### config.mk
export PLATFORM = asap7
export DESIGN_NAME = keypad_time_entry
export DESIGN_NICKNAME = d
export VERILOG_FILES = /design/src/rtl/keypad_time_entry.sv
export SDC_FILE = /design/constraint.sdc
export NUM_CORES = 1
export LEC_CHECK = 0
export ABC_AREA = 1
export BUFFER_PORTS_ARGS = -buffer_cell BUFx3_ASAP7_75t_R
export CAP_MARGIN = 20
export CORE_ASPECT_RATIO = 1.5
export CORE_MARGIN = 1
export CORE_UTILIZATION = 56
export CORNER = WC
export CTS_BUF_LIST = BUFx16f_ASAP7_75t_R
export DETAILED_ROUTE_END_ITERATION = 8
export PLACE_DENSITY = 0.88
export SYNTH_ARGS = -nofsm -noshare
export SYNTH_HDL_FRONTEND = slang
export SYNTH_SLANG_ARGS = --single-unit
### constraint.sdc
# times in ps, capacitances in fF
create_clock -name clk -period 410 [get_ports clk]
set_input_delay 20.5 -clock clk [delete_from_list [all_inputs] [get_ports clk]]
set_output_delay 20.5 -clock clk [all_outputs]
set_load 5 [all_outputs]
### src/rtl/keypad_time_entry.sv
// Keypad MM:SS entry stage for the microwave timer chain.
// Shifts BCD digits in, validates on start, strobes the counters' load.
module keypad_time_entry #(
  parameter int DIGITS      = 4,
  parameter int SYNC_STAGES = 2
) (
  input  logic                  clk,
  input  logic                  clr,
  input  logic                  key_valid,
  input  logic [3:0]            key_code,
  input  logic                  start,
  input  logic                  cancel,
  input  logic                  done,
  output logic [4*DIGITS-1:0]   data,
  output logic                  loadn,
  output logic [2:0]            ndigits,
  output logic                  busy,
  output logic                  err
);

  typedef enum logic [1:0] {
    IDLE,
    ENTRY,
    LOAD,
    HOLD
  } state_t;

  state_t                  state_q, state_d;
  logic [4*DIGITS-1:0]     data_q, data_d;
  logic [2:0]              cnt_q, cnt_d;
  logic                    loadn_q;
  logic                    err_q, err_d;
  logic [SYNC_STAGES-1:0]  sync_q;
  logic                    kprev_q;

  logic key_evt;
  logic key_ok;
  logic time_ok;

  assign key_evt = sync_q[SYNC_STAGES-1] & ~kprev_q;
  assign key_ok  = key_evt && (key_code <= 4'd9)
                && (cnt_q < 3'(DIGITS));
  // Seconds tens above 5 or an all-zero time cannot be loaded.
  assign time_ok = (data_q[7:4] <= 4'd5) && (data_q != '0);

  always_ff @(posedge clk or posedge clr) begin
    if (clr) begin
      state_q <= IDLE;
      data_q  <= '0;
      cnt_q   <= '0;
      loadn_q <= 1'b1;
      err_q   <= 1'b0;
      sync_q  <= '0;
      kprev_q <= 1'b0;
    end else begin
      state_q <= state_d;
      data_q  <= data_d;
      cnt_q   <= cnt_d;
      loadn_q <= (state_d != LOAD);
      err_q   <= err_d;
      sync_q  <= {sync_q[SYNC_STAGES-2:0], key_valid};
      kprev_q <= sync_q[SYNC_STAGES-1];
    end
  end

  always_comb begin
    state_d = state_q;
    data_d  = data_q;
    cnt_d   = cnt_q;
    err_d   = 1'b0;
    unique case (state_q)
      IDLE: begin
        if (cancel) begin
          data_d = '0;
          cnt_d  = '0;
        end else if (key_ok) begin
          data_d  = {data_q[4*DIGITS-5:0], key_code};
          cnt_d   = cnt_q + 3'd1;
          state_d = ENTRY;
        end
      end
      ENTRY: begin
        if (cancel) begin
          state_d = IDLE;
          data_d  = '0;
          cnt_d   = '0;
        end else if (start) begin
          if (time_ok) state_d = LOAD;
          else         err_d   = 1'b1;
        end else if (key_ok) begin
          data_d = {data_q[4*DIGITS-5:0], key_code};
          cnt_d  = cnt_q + 3'd1;
        end
      end
      LOAD: begin
        if (cancel) begin
          state_d = IDLE;
          data_d  = '0;
          cnt_d   = '0;
        end else begin
          state_d = HOLD;
        end
      end
      HOLD: begin
        if (cancel || done) begin
          state_d = IDLE;
          data_d  = '0;
          cnt_d   = '0;
        end
      end
      default: state_d = IDLE;
    endcase
  end

  assign data    = data_q;
  assign loadn   = loadn_q;
  assign ndigits = cnt_q;
  assign busy    = (state_q == HOLD);
  assign err     = err_q;

endmodule
# After elaboration in Yosys (flattened, before gate mapping)
# Cells that the tools add are included.
[totals]
register_bits = 26
input_bits = 10
output_inout_bits = 22
[op_classes]
n_addsub = 1
magnitude_cmp = 3
n_eq_ne = 7
n_mux = 26
bitwise_logic = 2
n_reduce_logical = 7
[op_table]
columns = ["cell", "n"]
rows = [
  ["16-bit two-way mux", 6],
  ["16-bit one-hot mux with 4 select lines", 1],
  ["3-bit two-way mux", 6],
  ["16-bit nonzero test", 1],
  ["2-bit two-way mux", 7],
  ["3-bit one-hot mux with 4 select lines", 1],
  ["2-bit one-hot mux with 4 select lines", 1],
  ["2-bit == test, second input constant", 2],
  ["4-bit by 3-bit <= comparator with 1-bit output, second input constant", 1],
  ["4-bit <= comparator, second input constant", 1],
  ["1-bit two-way mux", 4],
  ["2-bit inequality test, second input constant", 2],
  ["3-bit by 1-bit adder with 3-bit output, second input constant", 1],
  ["1-bit logical AND", 3],
  ["3-bit < comparator, second input constant", 1],
  ["3-bit inequality test, second input constant", 1],
  ["3-bit AND reduction", 1],
  ["2-bit by 1-bit == test with 1-bit output, second input constant", 1],
  ["2-bit logical NOT", 1],
  ["2-bit by 1-bit inequality test with 1-bit output, second input constant", 1],
  ["1-bit bitwise AND", 1],
  ["1-bit logical OR", 1],
  ["1-bit inverter", 1],
]

# Logic depth before layout (Yosys ltp)
# Gate-level depths: netlist of the first run.
[logic_depth]
word_depth = 8
ltp_mapped = 8
mapped_depth_nobuf = 6

# Least setup slack after synthesis of the first run
# No wires, ideal clock.
[synth_timing]
kind = "reg-to-reg"
start = "register state_q[1]"
end = "register data_q[15], in the netlist data[15]"
t_arrival_ps = 327.5
t_required_ps = 372.9
setup_slack_ps = 45.5
path_stages_with_launch = 8
n_path_buf = 3
synth_period_minus_slack_ps = 364.5
path_cell_list = "DFFASRHQNx1 INVx2 NOR2x2 BUFx3 AO21x1 BUFx6f BUFx12f OAI21x1"
[synth_via]
elab_chain_len = 3
elab_cells_between_ends = 9
[synth_rtl]
columns = ["item", "line_no", "source"]
rows = [
  ["from (decl)", "28", "state_t state_q, state_d;"],
  ["from (signal assigned)", "56", "state_q <= state_d;"],
  ["2-bit by 1-bit == test with 1-bit output or 2-bit == test (tied branches)", "71", "unique case (state_q)"],
  ["3-bit inequality test (no line) (tied with other cells)", "n/a", ""],
  ["3-bit AND reduction (no line)", "n/a", ""],
  ["to (signal assigned)", "57", "data_q <= data_d;"],
  ["to (decl)", "29", "logic [4*DIGITS-1:0] data_q, data_d;"],
]
# Parallel ways exist; a longest one is shown, timed or not.
# A chain may end at the register's enable or synchronous reset.

# Final worst setup path of the first run
[layout_timing]
start = "register state_q[1]"
end = "register data_q[10], in the netlist data[10]"
# The elaborated chain is that of the path after synthesis.

==> results of run 1 <==
==> metrics by stage <==
stage                     instance area [um^2]  power, mW  worst slack [ps]  utilization [%]
after global routing                     28.20     0.2005             1.703            73.48
after detailed placement                 27.02     0.1332             23.32            70.40
after CTS                                28.20     0.1952             20.92            73.48
after global placement                   27.02     0.1318             32.66            70.40
final                                    28.20     0.1947             14.79            73.48
after floorplan                          23.11     0.1185             45.47                -
==> power breakdown <==
part | switching, mW | internal [mW] | leakage (nW)
Clock | 0.0215 | 0.0405 | 22.3
Combinational | 0.0495 | 0.0253 | 233
Sequential | 0.00624 | 0.0514 | 53.3
Total | 0.0772 | 0.117 | 309
==> placed cells by master (no fill, tap or decap) <==
master,n
NAND2x1_ASAP7_75t_R,31
AOI21x1_ASAP7_75t_R,2
INVx1_ASAP7_75t_R,27
BUFx6f_ASAP7_75t_R,1
OR2x2_ASAP7_75t_R,1
NOR2x1_ASAP7_75t_R,7
TIEHIx1_ASAP7_75t_R,26
OA21x2_ASAP7_75t_R,1
BUFx2_ASAP7_75t_R,5
OAI21x1_ASAP7_75t_R,43
AND2x4_ASAP7_75t_R,1
AND3x1_ASAP7_75t_R,1
BUFx16f_ASAP7_75t_R,3
DFFASRHQNx1_ASAP7_75t_R,26
NOR2x2_ASAP7_75t_R,1
OR3x1_ASAP7_75t_R,1
AO21x1_ASAP7_75t_R,5
BUFx3_ASAP7_75t_R,32
INVx3_ASAP7_75t_R,1
BUFx5_ASAP7_75t_R,1
INVx2_ASAP7_75t_R,2
NAND2x2_ASAP7_75t_R,1
==> area by class of cell <==
cell class              count  share of cell area [%]
clock inverters             1                  0.2585
tie cells                  26                   4.033
inverters                  29                   4.602
multi-input cells          95                   34.80
well taps                  56                   5.791
clock buffers               3                   3.413
flip-flops and latches     26                   34.95
repair buffers             39                   12.15
==> cells by family after synthesis <==
kind of cell           synth area share (%)
other                                0.1987
AOI/OAI and AO/OA                     26.29
buffers and inverters                 10.46
DFF                                   44.77
and+or+nand+nor                       18.28
==> worst max-delay path, stage by stage, from the launching register on <==
cell and delay, ps:
DFFASRHQNx1_ASAP7_75t_R 98, BUFx2_ASAP7_75t_R 48, NOR2x1_ASAP7_75t_R 23, OAI21x1_ASAP7_75t_R 31
NAND2x1_ASAP7_75t_R 34, BUFx3_ASAP7_75t_R 71, OAI21x1_ASAP7_75t_R 33, OAI21x1_ASAP7_75t_R 16
==> state kept, by name, summed over array words and instances (netlist names) <==
signal	count
data	16
ndigits	3
loadn	1
err	1
kprev_q	1
sync_q	2
state_q	2
==> metal layers <==
metal,routed length [um],share of wire [%],global-route usage (%)
M7,0,0,0
M6,0,0,0
M5,14,3.7,2.257
M4,36,9.5,2.616
M3,209,55,16.17
M2,120,32,14.45
==> what timing repair did <==
item | 4_1_cts | 5_1_grt
resized for setup | 0 | 0
endpoints found under the setup margin | 0 | 0
hold endpoints to repair | 1 | 0
hold buffers | 2 | 0
==> worst paths after layout <==
kind                        startpoint         to  slack (ps)
setup reg to reg            state_q[1]   data[10]          15
min in group asynchronous          clr  sync_q[0]          10
setup / recovery            state_q[1]   data[10]          15
hold reg to reg              sync_q[0]  sync_q[1]          70
max in group asynchronous          clr   data[11]         268
hold / removal             key_code[0]    data[0]         0.8
==> qor.txt, run 1 <==
RUN STATUS
------------------------------------------------------------------------------------------------------
Result of the run                                                                            completed

SYNTHESIS
------------------------------------------------------------------------------------------------------
Syn Area/Cell                                                                              0.1385 um^2
Async set or reset register ratio after synthesis                                               100.0%
Most numerous cell in the Yosys netlist                                                   OAI21x1_ASAP7_75t_R
Library cell occupying the most area in the post-synthesis netlist                        DFFASRHQNx1_ASAP7_75t_R
Dominant register cell in the synthesized netlist                                         DFFASRHQNx1_ASAP7_75t_R
Yosys warning total                                                                                  1
Area share of the largest cell type after synthesis                                             44.77%
Area of the mapped netlist                                                                  22.02 um^2
Gate Count Post-Synth                                                                              159
Cell types with the largest area share after synthesis                                    DFFASRHQNx1_ASAP7_75t_R 45%, OAI21x1_ASAP7_75t_R 23%, NAND2x1_ASAP7_75t_R 12%
Synthesized flop and latch total                                                                    26
Count of cell types in the netlist                                                                  21
Sequential cell area fraction in the yosys report                                               44.77%
Synth cell count leaders                                                                  43 x OAI21x1_ASAP7_75t_R, 31 x NAND2x1_ASAP7_75t_R, 27 x INVx1_ASAP7_75t_R

GLOBAL ROUTE
------------------------------------------------------------------------------------------------------
Remaining global-route overflow                                                                      0
Global-route wire length before repair                                                          649 um
Gr usage total                                                                                  7.354%
Number of global-route vias before repair                                                        1,511
Maximum number of pins on one net before global-route repair                                        20

STA
------------------------------------------------------------------------------------------------------
Final Cycle Share                                                                               96.39%
Final slew viol count                                                                                0
Slew Limit Headroom                                                                             46.47%
Fmax                                                                                         2.530 GHz
Least-Margin Pin Slew                                                                         171.3 ps
Post-route clock skew                                                                         2.584 ps
Final critical path time including I/O delays and setup                                       395.2 ps
Final setup vio count                                                                                0
Fin. Hold Viols                                                                                      0
Unrepaired setup endpoints after global routing                                                     no
Sum Neg Setup Slack                                                                               0 ps
Worst hold margin                                                                            0.8419 ps

SETUP PATH
------------------------------------------------------------------------------------------------------
Worst setup path class                                                                      reg -> reg
Critical path startpoint category                                                             register
Maximum fanout along the worst path                                                                 19
Endpoint arrival time on the critical path                                                      414 ps
Required @ worst endpoint                                                                       429 ps
Cell depth of the worst flop-to-flop path                                                            7
Category of the worst setup path capture point                                                register

CLOCKING
------------------------------------------------------------------------------------------------------
Clock transition at the register clock pins on the worst setup and hold paths after CTS          17 ps
Clk sinks                                                                                           26
Root Buffer                                                                               BUFx16f_ASAP7_75t_R
TritonCTS clock tree                                                                              done
Post-CTS Setup Inserts                                                                               0
Number of clock buffers inserted by TritonCTS                                                        3
Worst-case clock buffer depth                                                                        2
Depth of the CTS H-tree                                                                              1
Worst skew pair latency                                                                          52 ps

FLOORPLANNING
------------------------------------------------------------------------------------------------------
Starting density of the core                                                                    57.37%
Number of placement rows                                                                            28
Die span in y                                                                                 9.679 um
Die Area                                                                                    68.90 um^2
Core area                                                                                   38.37 um^2
Number of primary I/O pins                                                                          32
Die width                                                                                     7.119 um

CELLS AND AREA
------------------------------------------------------------------------------------------------------
Register area                                                                               9.856 um^2
Ratio of cells with drive above 1 in the final layout                                           22.83%
Combined area of the multi-input logic cells                                                9.812 um^2
Area overhead of the layout relative to synthesis                                               28.08%
Fillcell total                                                                                     220
Number of cells in the finished layout apart from fillers                                          275
Antenna diode count                                                                                  0
Final nets                                                                                         230

DETAILED ROUTING
------------------------------------------------------------------------------------------------------
DRT Wirelength                                                                                  380 um
Detailed-route vias per instance                                                                 5.651
1st-iter DRT viols                                                                                  33
Wire per inst                                                                                 1.382 um
ANT nets after route                                                                                 0
Overall via count from detail_route                                                              1,554
DRC viols                                                                                            0
First drt pass iteration count                                                                       2

POWER
------------------------------------------------------------------------------------------------------
Peak ir drop on the vdd network                                                               4.462 mV
Power density normalized to cell area                                                     6905 nW/um^2
Leakage power of the design                                                                   308.6 nW

PLACED DESIGN
------------------------------------------------------------------------------------------------------
Number of cells after detailed placement                                                           269
DP Wirelength                                                                                 297.7 um
Number of port buffers                                                                              31
Placer Congestion                                                                               0.5273

JOB
------------------------------------------------------------------------------------------------------
Number of maximum-capacitance violations                                                             0

WORST HOLD PATH
------------------------------------------------------------------------------------------------------
Hold-critical path depth                                                                             3
Type of the tightest min-delay check                                                         in -> reg

No activity file was read; power rests on OpenSTA's default activity.
==> run 2: changes to the inputs <==
- CORE_UTILIZATION: 56 -> 59
- PLACE_DENSITY: 0.88 -> 0.92
- clock period: 410 -> 508 ps (I/O delays scaled with it)
==> run 2 against run 1 <==
  * The run now ends with hold timing unresolved
  * Largest cell class unchanged
  * Highest routed layer unchanged
  * Non-clock buffer count decreased by 1
  * Clock power decreased by 21%
  * Total power decreased by 20%
  * Via count decreased by 4.8%
==> qor.txt, run 2 (synthesis gave the netlist of run 1 again) <==
RUN STATUS
------------------------------------------------------------------------------------------------------
Result of the run                                                                         complete, but fails checks   was completed
Violations in the final reports                                                            hold timing

PLACED DESIGN
------------------------------------------------------------------------------------------------------
DP Worst Slack                                                                                110.5 ps   was 23.32 ps
Number of cells after detailed placement                                                           267   was 269
Instance area at placement                                                                  26.90 um^2   was 27.02 um^2
Placer Congestion                                                                               0.5323   was 0.5273
DP Wirelength                                                                                 303.9 um   was 297.7 um
Number of port buffers                                                                              31   unchanged

SETUP PATH
------------------------------------------------------------------------------------------------------
Worst path slowest cell                                                                   DFFASRHQNx1_ASAP7_75t_R   unchanged
Timing startpoint of the critical path                                                      state_q[1]   unchanged
Worst setup path class                                                                      reg -> reg   unchanged
Crit path largest cell delay                                                                    119 ps   was 98 ps
Buffering stage count on the worst path with inverters included                                      1   was 2
Category of the worst setup path capture point                                                register   unchanged
Dominant delay contributor by cell family on the critical path                              flip-flops   was buffers and inverters
Cell depth of the worst flop-to-flop path                                                            6   was 7
Worst reg2reg path endpoint                                                                    data[5]   was data[10]
Required @ worst endpoint                                                                       525 ps   was 429 ps
Critical-path cell list                                                                   NOR2x1 > OAI21x1 > NAND2x1 > BUFx2 > OAI21x1 > OAI21x1   was BUFx2 > NOR2x1 > OAI21x1 > NAND2x1 > BUFx3 > OAI21x1 > OAI21x1
Maximum fanout along the worst path                                                                 19   unchanged
Endpoint arrival time on the critical path                                                      421 ps   was 414 ps
Critical path startpoint category                                                             register   unchanged
R2R setup slack                                                                                 105 ps   was 15 ps
Most numerous cell on the critical path                                                   OAI21x1_ASAP7_75t_R   unchanged
Reg2Reg Launch Point                                                                        state_q[1]   unchanged

CELLS AND AREA
------------------------------------------------------------------------------------------------------
Fillcell total                                                                                     189   was 220
Top library cells by usage in the layout, fill and taps aside                             43 x OAI21x1_ASAP7_75t_R, 31 x NAND2x1_ASAP7_75t_R, 31 x BUFx3_ASAP7_75t_R, 27 x INVx1_ASAP7_75t_R   was 43 x OAI21x1_ASAP7_75t_R, 32 x BUFx3_ASAP7_75t_R, 31 x NAND2x1_ASAP7_75t_R, 27 x INVx1_ASAP7_75t_R
Final nets                                                                                         229   was 230
Antenna diode count                                                                                  0   unchanged
Number of cells in the finished layout apart from fillers                                          272   was 275
Number of flip-flops under the largest register name                                                16   unchanged
Area overhead of the layout relative to synthesis                                               27.15%   was 28.08%
Final instance area                                                                         27.99 um^2   was 28.20 um^2
Most frequent standard cell in the layout excluding fill and tap cells                    OAI21x1_ASAP7_75t_R   unchanged
Ratio of cells with drive above 1 in the final layout                                           22.48%   was 22.83%

FLOORPLANNING
------------------------------------------------------------------------------------------------------
Number of primary I/O pins                                                                          32   unchanged
Die span in y                                                                                 9.481 um   was 9.679 um
Die Area                                                                                    66.24 um^2   was 68.90 um^2
Starting density of the core                                                                    61.46%   was 57.37%
Number of placement rows                                                                            27   was 28
Die width                                                                                     6.987 um   was 7.119 um
Core area                                                                                   35.82 um^2   was 38.37 um^2

STA
------------------------------------------------------------------------------------------------------
Crit path setup slack, layout                                                                 104.6 ps   was 14.79 ps
Final Cycle Share                                                                               79.42%   was 96.39%
Unrepaired setup endpoints after global routing                                                     no   unchanged
Worst hold margin                                                                          -0.06898 ps   was 0.8419 ps
Final slew viol count                                                                                0   unchanged
Least-Margin Pin Slew                                                                         173.9 ps   was 171.3 ps
Fin. Hold Viols                                                                                      1   was 0
Final setup vio count                                                                                0   unchanged
Fmax                                                                                         2.479 GHz   was 2.530 GHz
Final critical path time including I/O delays and setup                                       403.4 ps   was 395.2 ps
Sum Neg Setup Slack                                                                               0 ps   unchanged
Slew Limit Headroom                                                                             45.65%   was 46.47%
Post-route clock skew                                                                         2.372 ps   was 2.584 ps

DETAILED ROUTING
------------------------------------------------------------------------------------------------------
Detailed-route vias per instance                                                                 5.438   was 5.651
Overall via count from detail_route                                                              1,479   was 1,554
DRC viols                                                                                            0   unchanged
1st-iter DRT viols                                                                                  33   unchanged
First drt pass iteration count                                                                       3   was 2
ANT nets after route                                                                                 0   unchanged
DRT Wirelength                                                                                  398 um   was 380 um
Wire per inst                                                                                 1.463 um   was 1.382 um

GLOBAL ROUTE
------------------------------------------------------------------------------------------------------
Gr usage total                                                                                  7.814%   was 7.354%
Maximum number of pins on one net before global-route repair                                        20   unchanged
Number of global-route vias before repair                                                        1,501   was 1,511
Global-route wire length before repair                                                          668 um   was 649 um
Remaining global-route overflow                                                                      0   unchanged

WORST HOLD PATH
------------------------------------------------------------------------------------------------------
Type of the tightest min-delay check                                                         in -> reg   unchanged
Worst Hold End                                                                               sync_q[0]   was data[0]
Hold-critical path depth                                                                             2   was 3
Min-delay src                                                                                key_valid   was key_code[0]

JOB
------------------------------------------------------------------------------------------------------
Number of maximum-capacitance violations                                                             0   unchanged

CLOCKING
------------------------------------------------------------------------------------------------------
Post-CTS Setup Inserts                                                                               0   unchanged
Number of clock buffers inserted by TritonCTS                                                        3   unchanged
TritonCTS clock tree                                                                              done   unchanged
Clock transition at the register clock pins on the worst setup and hold paths after CTS          16 ps   was 17 ps
Root Buffer                                                                               BUFx16f_ASAP7_75t_R   unchanged
Depth of the CTS H-tree                                                                              1   unchanged
Worst skew pair latency                                                                          51 ps   was 52 ps
Worst-case clock buffer depth                                                                        2   unchanged
Clk sinks                                                                                           26   unchanged
Count of instances resized after the clock tree is built                                             0   unchanged

POWER
------------------------------------------------------------------------------------------------------
Peak ir drop on the vdd network                                                               3.644 mV   was 4.462 mV
Power density normalized to cell area                                                     5570 nW/um^2   was 6905 nW/um^2
Leakage power of the design                                                                   304.6 nW   was 308.6 nW
Pwr Total                                                                                    0.1559 mW   was 0.1947 mW

[run 2: routing by layer]
layer / track usage (%) / wire (um)
M4: 1.985 / 35
M7: 0 / 0
M2: 15.14 / 117
M6: 0 / 0
M5: 2.532 / 16
M3: 17.97 / 229
[run 2: per-stage QoR]
step           hold WS (ps)  utilization (%)
4_1_cts              0.6774            78.14
6_report           -0.06898            78.14
3_5_place_dp          30.28            75.09
2_1_floorplan         6.543                -
5_1_grt              0.4241            78.14
3_3_place_gp          30.04            75.09
[run 2: final cells by class]
class | count | area (um^2) | area share (%)
Clock buffer | 3 | 0.9623 | 3.438
Tie cell | 26 | 1.137 | 4.063
Sequential cell | 26 | 9.856 | 35.21
Multi-Input combinational cell | 95 | 9.812 | 35.05
Tap cell | 54 | 1.575 | 5.625
Inverter | 29 | 1.298 | 4.635
Clock inverter | 1 | 0.05832 | 0.2083
Timing Repair Buffer | 38 | 3.295 | 11.77
[run 2: repair_timing]
| action | in CTS | in global routing |
|---|---|---|
| setup endpoints to repair | 0 | 0 |
| endpoints found under the hold margin | 1 | 0 |
| hold buffers | 1 | 0 |
[run 2: worst max path at each step]
stage,end,slack [ps],depth (start not counted)
after floorplan,data[15],143,7
final,data[5],105,6
after global routing,data[8],88,6
after detailed placement,data[15],110,7
after global placement,ndigits[0],117,6
after CTS,data[8],106,6
[run 2: report_power, final]
part | internal, mW | switching (mW)
Combinational | 0.0201 | 0.0400
Clock | 0.0324 | 0.0164
Sequential | 0.0415 | 0.00527
==> run 3: changes to the inputs <==
- ABC_AREA: 1 -> 0
- CORE_UTILIZATION: 59 -> 50
- PLACE_DENSITY: 0.92 -> 0.84
- clock period: 508 -> 355 ps (I/O delays scaled with it)
==> run 3 against run 2 <==
  * The flow now finishes without violations
  * Sequential share of layout area increased by 0.092 points
  * Worst setup slack got worse by 93 ps
  * Maximum frequency increased by 17%
  * Critical endpoint is now data[0]
  * Count of clock-buffer cells in the layout unchanged
  * Sequential cell count unchanged
  * Die area increased by 11%
  * Total power increased by 3.3%
  * Routed wire length increased by 14%
==> qor.txt, run 3 <==
STA
------------------------------------------------------------------------------------------------------
Fin. Hold Viols                                                                                      0   was 1
Worst hold margin                                                                             4.146 ps   was -0.06898 ps
Final setup vio count                                                                                0   unchanged
Final Cycle Share                                                                               96.82%   was 79.42%
Fmax                                                                                         2.909 GHz   was 2.479 GHz
Final critical path time including I/O delays and setup                                       343.7 ps   was 403.4 ps
Post-route clock skew                                                                         3.031 ps   was 2.372 ps
Final slew viol count                                                                                0   unchanged
Unrepaired setup endpoints after global routing                                                     no   unchanged
Least-Margin Pin Slew                                                                         161.5 ps   was 173.9 ps
Slew Limit Headroom                                                                             49.53%   was 45.65%
Sum Neg Setup Slack                                                                               0 ps   unchanged

POWER
------------------------------------------------------------------------------------------------------
Leakage power of the design                                                                   334.3 nW   was 304.6 nW
Peak ir drop on the vdd network                                                               4.458 mV   was 3.644 mV
Power density normalized to cell area                                                     5770 nW/um^2   was 5570 nW/um^2

SYNTHESIS
------------------------------------------------------------------------------------------------------
Sequential cell area fraction in the yosys report                                               45.92%   was 44.77%
Most numerous cell in the Yosys netlist                                                   DFFASRHQNx1_ASAP7_75t_R   was OAI21x1_ASAP7_75t_R
Yosys warning total                                                                                  1   unchanged
Dominant register cell in the synthesized netlist                                         DFFASRHQNx1_ASAP7_75t_R   unchanged
Count of cell types in the netlist                                                                  30   was 21
Syn Area/Cell                                                                              0.1421 um^2   was 0.1385 um^2
Cell types with the largest area share after synthesis                                    DFFASRHQNx1_ASAP7_75t_R 46%, AND3x1_ASAP7_75t_R 10%, AO221x1_ASAP7_75t_R 8.2%   was DFFASRHQNx1_ASAP7_75t_R 45%, OAI21x1_ASAP7_75t_R 23%, NAND2x1_ASAP7_75t_R 12%
Async set or reset register ratio after synthesis                                               100.0%   unchanged
Synthesized flop and latch total                                                                    26   unchanged
Area share of the largest cell type after synthesis                                             45.92%   was 44.77%
Synth cell count leaders                                                                  26 x DFFASRHQNx1_ASAP7_75t_R, 25 x AND3x1_ASAP7_75t_R, 24 x INVx1_ASAP7_75t_R   was 43 x OAI21x1_ASAP7_75t_R, 31 x NAND2x1_ASAP7_75t_R, 27 x INVx1_ASAP7_75t_R
Library cell occupying the most area in the post-synthesis netlist                        DFFASRHQNx1_ASAP7_75t_R   unchanged
Gate Count Post-Synth                                                                              151   was 159
Area of the mapped netlist                                                                  21.46 um^2   was 22.02 um^2

CLOCKING
------------------------------------------------------------------------------------------------------
Root Buffer                                                                               BUFx16f_ASAP7_75t_R   unchanged
Clock transition at the register clock pins on the worst setup and hold paths after CTS          16 ps   about the same
Number of clock buffers inserted by TritonCTS                                                        3   unchanged
TritonCTS clock tree                                                                              done   unchanged
Worst skew pair latency                                                                          52 ps   was 51 ps
Depth of the CTS H-tree                                                                              1   unchanged
Count of instances resized after the clock tree is built                                             0   unchanged
Clk sinks                                                                                           26   unchanged
Worst-case clock buffer depth                                                                        2   unchanged

PLACED DESIGN
------------------------------------------------------------------------------------------------------
DP Wirelength                                                                                 340.7 um   was 303.9 um
Instance area at placement                                                                  26.67 um^2   was 26.90 um^2
Placer Congestion                                                                               0.5119   was 0.5323
Number of port buffers                                                                              31   unchanged

GLOBAL ROUTE
------------------------------------------------------------------------------------------------------
Maximum number of pins on one net before global-route repair                                        20   unchanged
Number of global-route vias before repair                                                        1,633   was 1,501
Global-route wire length before repair                                                          731 um   was 668 um
Remaining global-route overflow                                                                      0   unchanged
Gr usage total                                                                                  7.821%   was 7.814%

FLOORPLANNING
------------------------------------------------------------------------------------------------------
Die Area                                                                                    73.67 um^2   was 66.24 um^2
Starting density of the core                                                                    51.80%   was 61.46%
Number of primary I/O pins                                                                          32   unchanged
Core area                                                                                   41.44 um^2   was 35.82 um^2
Die width                                                                                     7.349 um   was 6.987 um
Number of placement rows                                                                            29   was 27
Die span in y                                                                                 10.02 um   was 9.481 um

DETAILED ROUTING
------------------------------------------------------------------------------------------------------
1st-iter DRT viols                                                                                  60   was 33
ANT nets after route                                                                                 0   unchanged
M4 wire length                                                                                   50 um   was 35 um
Overall via count from detail_route                                                              1,714   was 1,479
Detailed-route vias per instance                                                                 6.396   was 5.438
Sum of M3 wire segment lengths after detailed routing                                           253 um   was 229 um
M2 layer wirelength in the final routing                                                        133 um   was 117 um
First drt pass iteration count                                                                       4   was 3
DRT Wirelength                                                                                  452 um   was 398 um
Wire per inst                                                                                 1.687 um   was 1.463 um
DRC viols                                                                                            0   unchanged

SETUP PATH
------------------------------------------------------------------------------------------------------
Worst reg2reg path endpoint                                                                    data[0]   was data[5]
Cell depth of the worst flop-to-flop path                                                            5   was 6
Category of the worst setup path capture point                                                register   unchanged
Worst setup path class                                                                      reg -> reg   unchanged
Required @ worst endpoint                                                                       374 ps   was 525 ps
Critical path startpoint category                                                             register   unchanged
Maximum fanout along the worst path                                                                 13   was 19
Endpoint arrival time on the critical path                                                      362 ps   was 421 ps
Reg2Reg Launch Point                                                                        ndigits[2]   was state_q[1]
R2R setup slack                                                                                  11 ps   was 105 ps

RUN STATUS
------------------------------------------------------------------------------------------------------
Result of the run                                                                            completed   was complete, but fails checks

JOB
------------------------------------------------------------------------------------------------------
Number of maximum-capacitance violations                                                             0   unchanged

CELLS AND AREA
------------------------------------------------------------------------------------------------------
Number of flip-flops under the largest register name                                                16   unchanged
Ratio of cells with drive above 1 in the final layout                                           30.48%   was 22.48%
Area overhead of the layout relative to synthesis                                               30.09%   was 27.15%
Fillcell total                                                                                     225   was 189
Register area                                                                               9.856 um^2   unchanged
Top library cells by usage in the layout, fill and taps aside                             32 x BUFx3_ASAP7_75t_R, 26 x DFFASRHQNx1_ASAP7_75t_R, 26 x TIEHIx1_ASAP7_75t_R, 25 x AND3x1_ASAP7_75t_R, 24 x INVx1_ASAP7_75t_R   was 43 x OAI21x1_ASAP7_75t_R, 31 x NAND2x1_ASAP7_75t_R, 31 x BUFx3_ASAP7_75t_R, 27 x INVx1_ASAP7_75t_R
Antenna diode count                                                                                  0   unchanged
Combined area of the multi-input logic cells                                                9.652 um^2   was 9.812 um^2
Final instance area                                                                         27.92 um^2   was 27.99 um^2
Final nets                                                                                         222   was 229
Most frequent standard cell in the layout excluding fill and tap cells                    BUFx3_ASAP7_75t_R   was OAI21x1_ASAP7_75t_R

WORST HOLD PATH
------------------------------------------------------------------------------------------------------
Type of the tightest min-delay check                                                       in -> async   was in -> reg

run 3: critical path, cell delays in order, from the launching register on:
cell                     delay (ps)
DFFASRHQNx1_ASAP7_75t_R         104
NAND2x1_ASAP7_75t_R              37
NOR3x1_ASAP7_75t_R               35
BUFx6f_ASAP7_75t_R               41
NAND2x2_ASAP7_75t_R              41
AO221x1_ASAP7_75t_R              51
run 3: repair_timing:
action                                 4_1_cts  5_1_grt
setup endpoints to repair                    0        1
setup buffers                                0        1
endpoints found under the hold margin        1        0
hold buffers                                 2        0
run 3: logic make-up (layout without fill, tap and decap cells):
family,after synthesis,count (layout),share of synthesized area (%)
other,1,26,0.2038
and+or+nand+nor,57,57,25.00
DFF,26,26,45.92
AOI/OAI and AO/OA,33,33,19.97
buffers and inverters,34,68,8.899
run 3: worst max-delay path by stage:
| stage | cells past startpoint | startpoint | to |
|---|---|---|---|
| floorplan | 4 | state_q[1] | data[6] |
| global placement | 4 | state_q[1] | data[15] |
| detailed placement | 4 | state_q[1] | data[13] |
| CTS | 4 | state_q[1] | data[14] |
| global route | 5 | ndigits[2] | data[0] |
| finish | 5 | ndigits[2] | data[0] |
run 3: power breakdown:
group	internal, mW	switching, mW	total [mW]	leakage, nW
registers	0.0481	0.00396	0.0522	51.2
clock network	0.0458	0.0229	0.0687	21.2
logic	0.0165	0.0236	0.0403	262
run 3: routing by layer:
layer / vias up / part of all wire (%) / GRT usage [%]
M1: 627 / - / -
M2: 928 / 29 / 16.07
M3: 139 / 56 / 17.24
M4: 20 / 11 / 2.472
M5: 0 / 2.9 / 1.983
M6: 0 / 0 / 0
M7: - / 0 / 0
run 3: stage by stage:
step                      util [%]  total power [mW]  std cells  worst slack (ps)
final                        67.38            0.1611        268             11.28
after global routing         67.38            0.1651        268             2.303
after CTS                    67.03            0.1606        267             12.50
after detailed placement     64.36           0.09253        262             13.88
after global placement       64.36           0.09208        262             18.79
after floorplan                  -           0.08252        176             23.20
run 3: cell type report:
type | count | area share [%]
Clock buffer | 3 | 3.446
Inverter | 26 | 4.178
Multi-Input combinational cell | 90 | 34.57
Sequential cell | 26 | 35.30
Tap cell | 58 | 6.057
Tie cell | 26 | 4.073
Timing Repair Buffer | 39 | 12.38
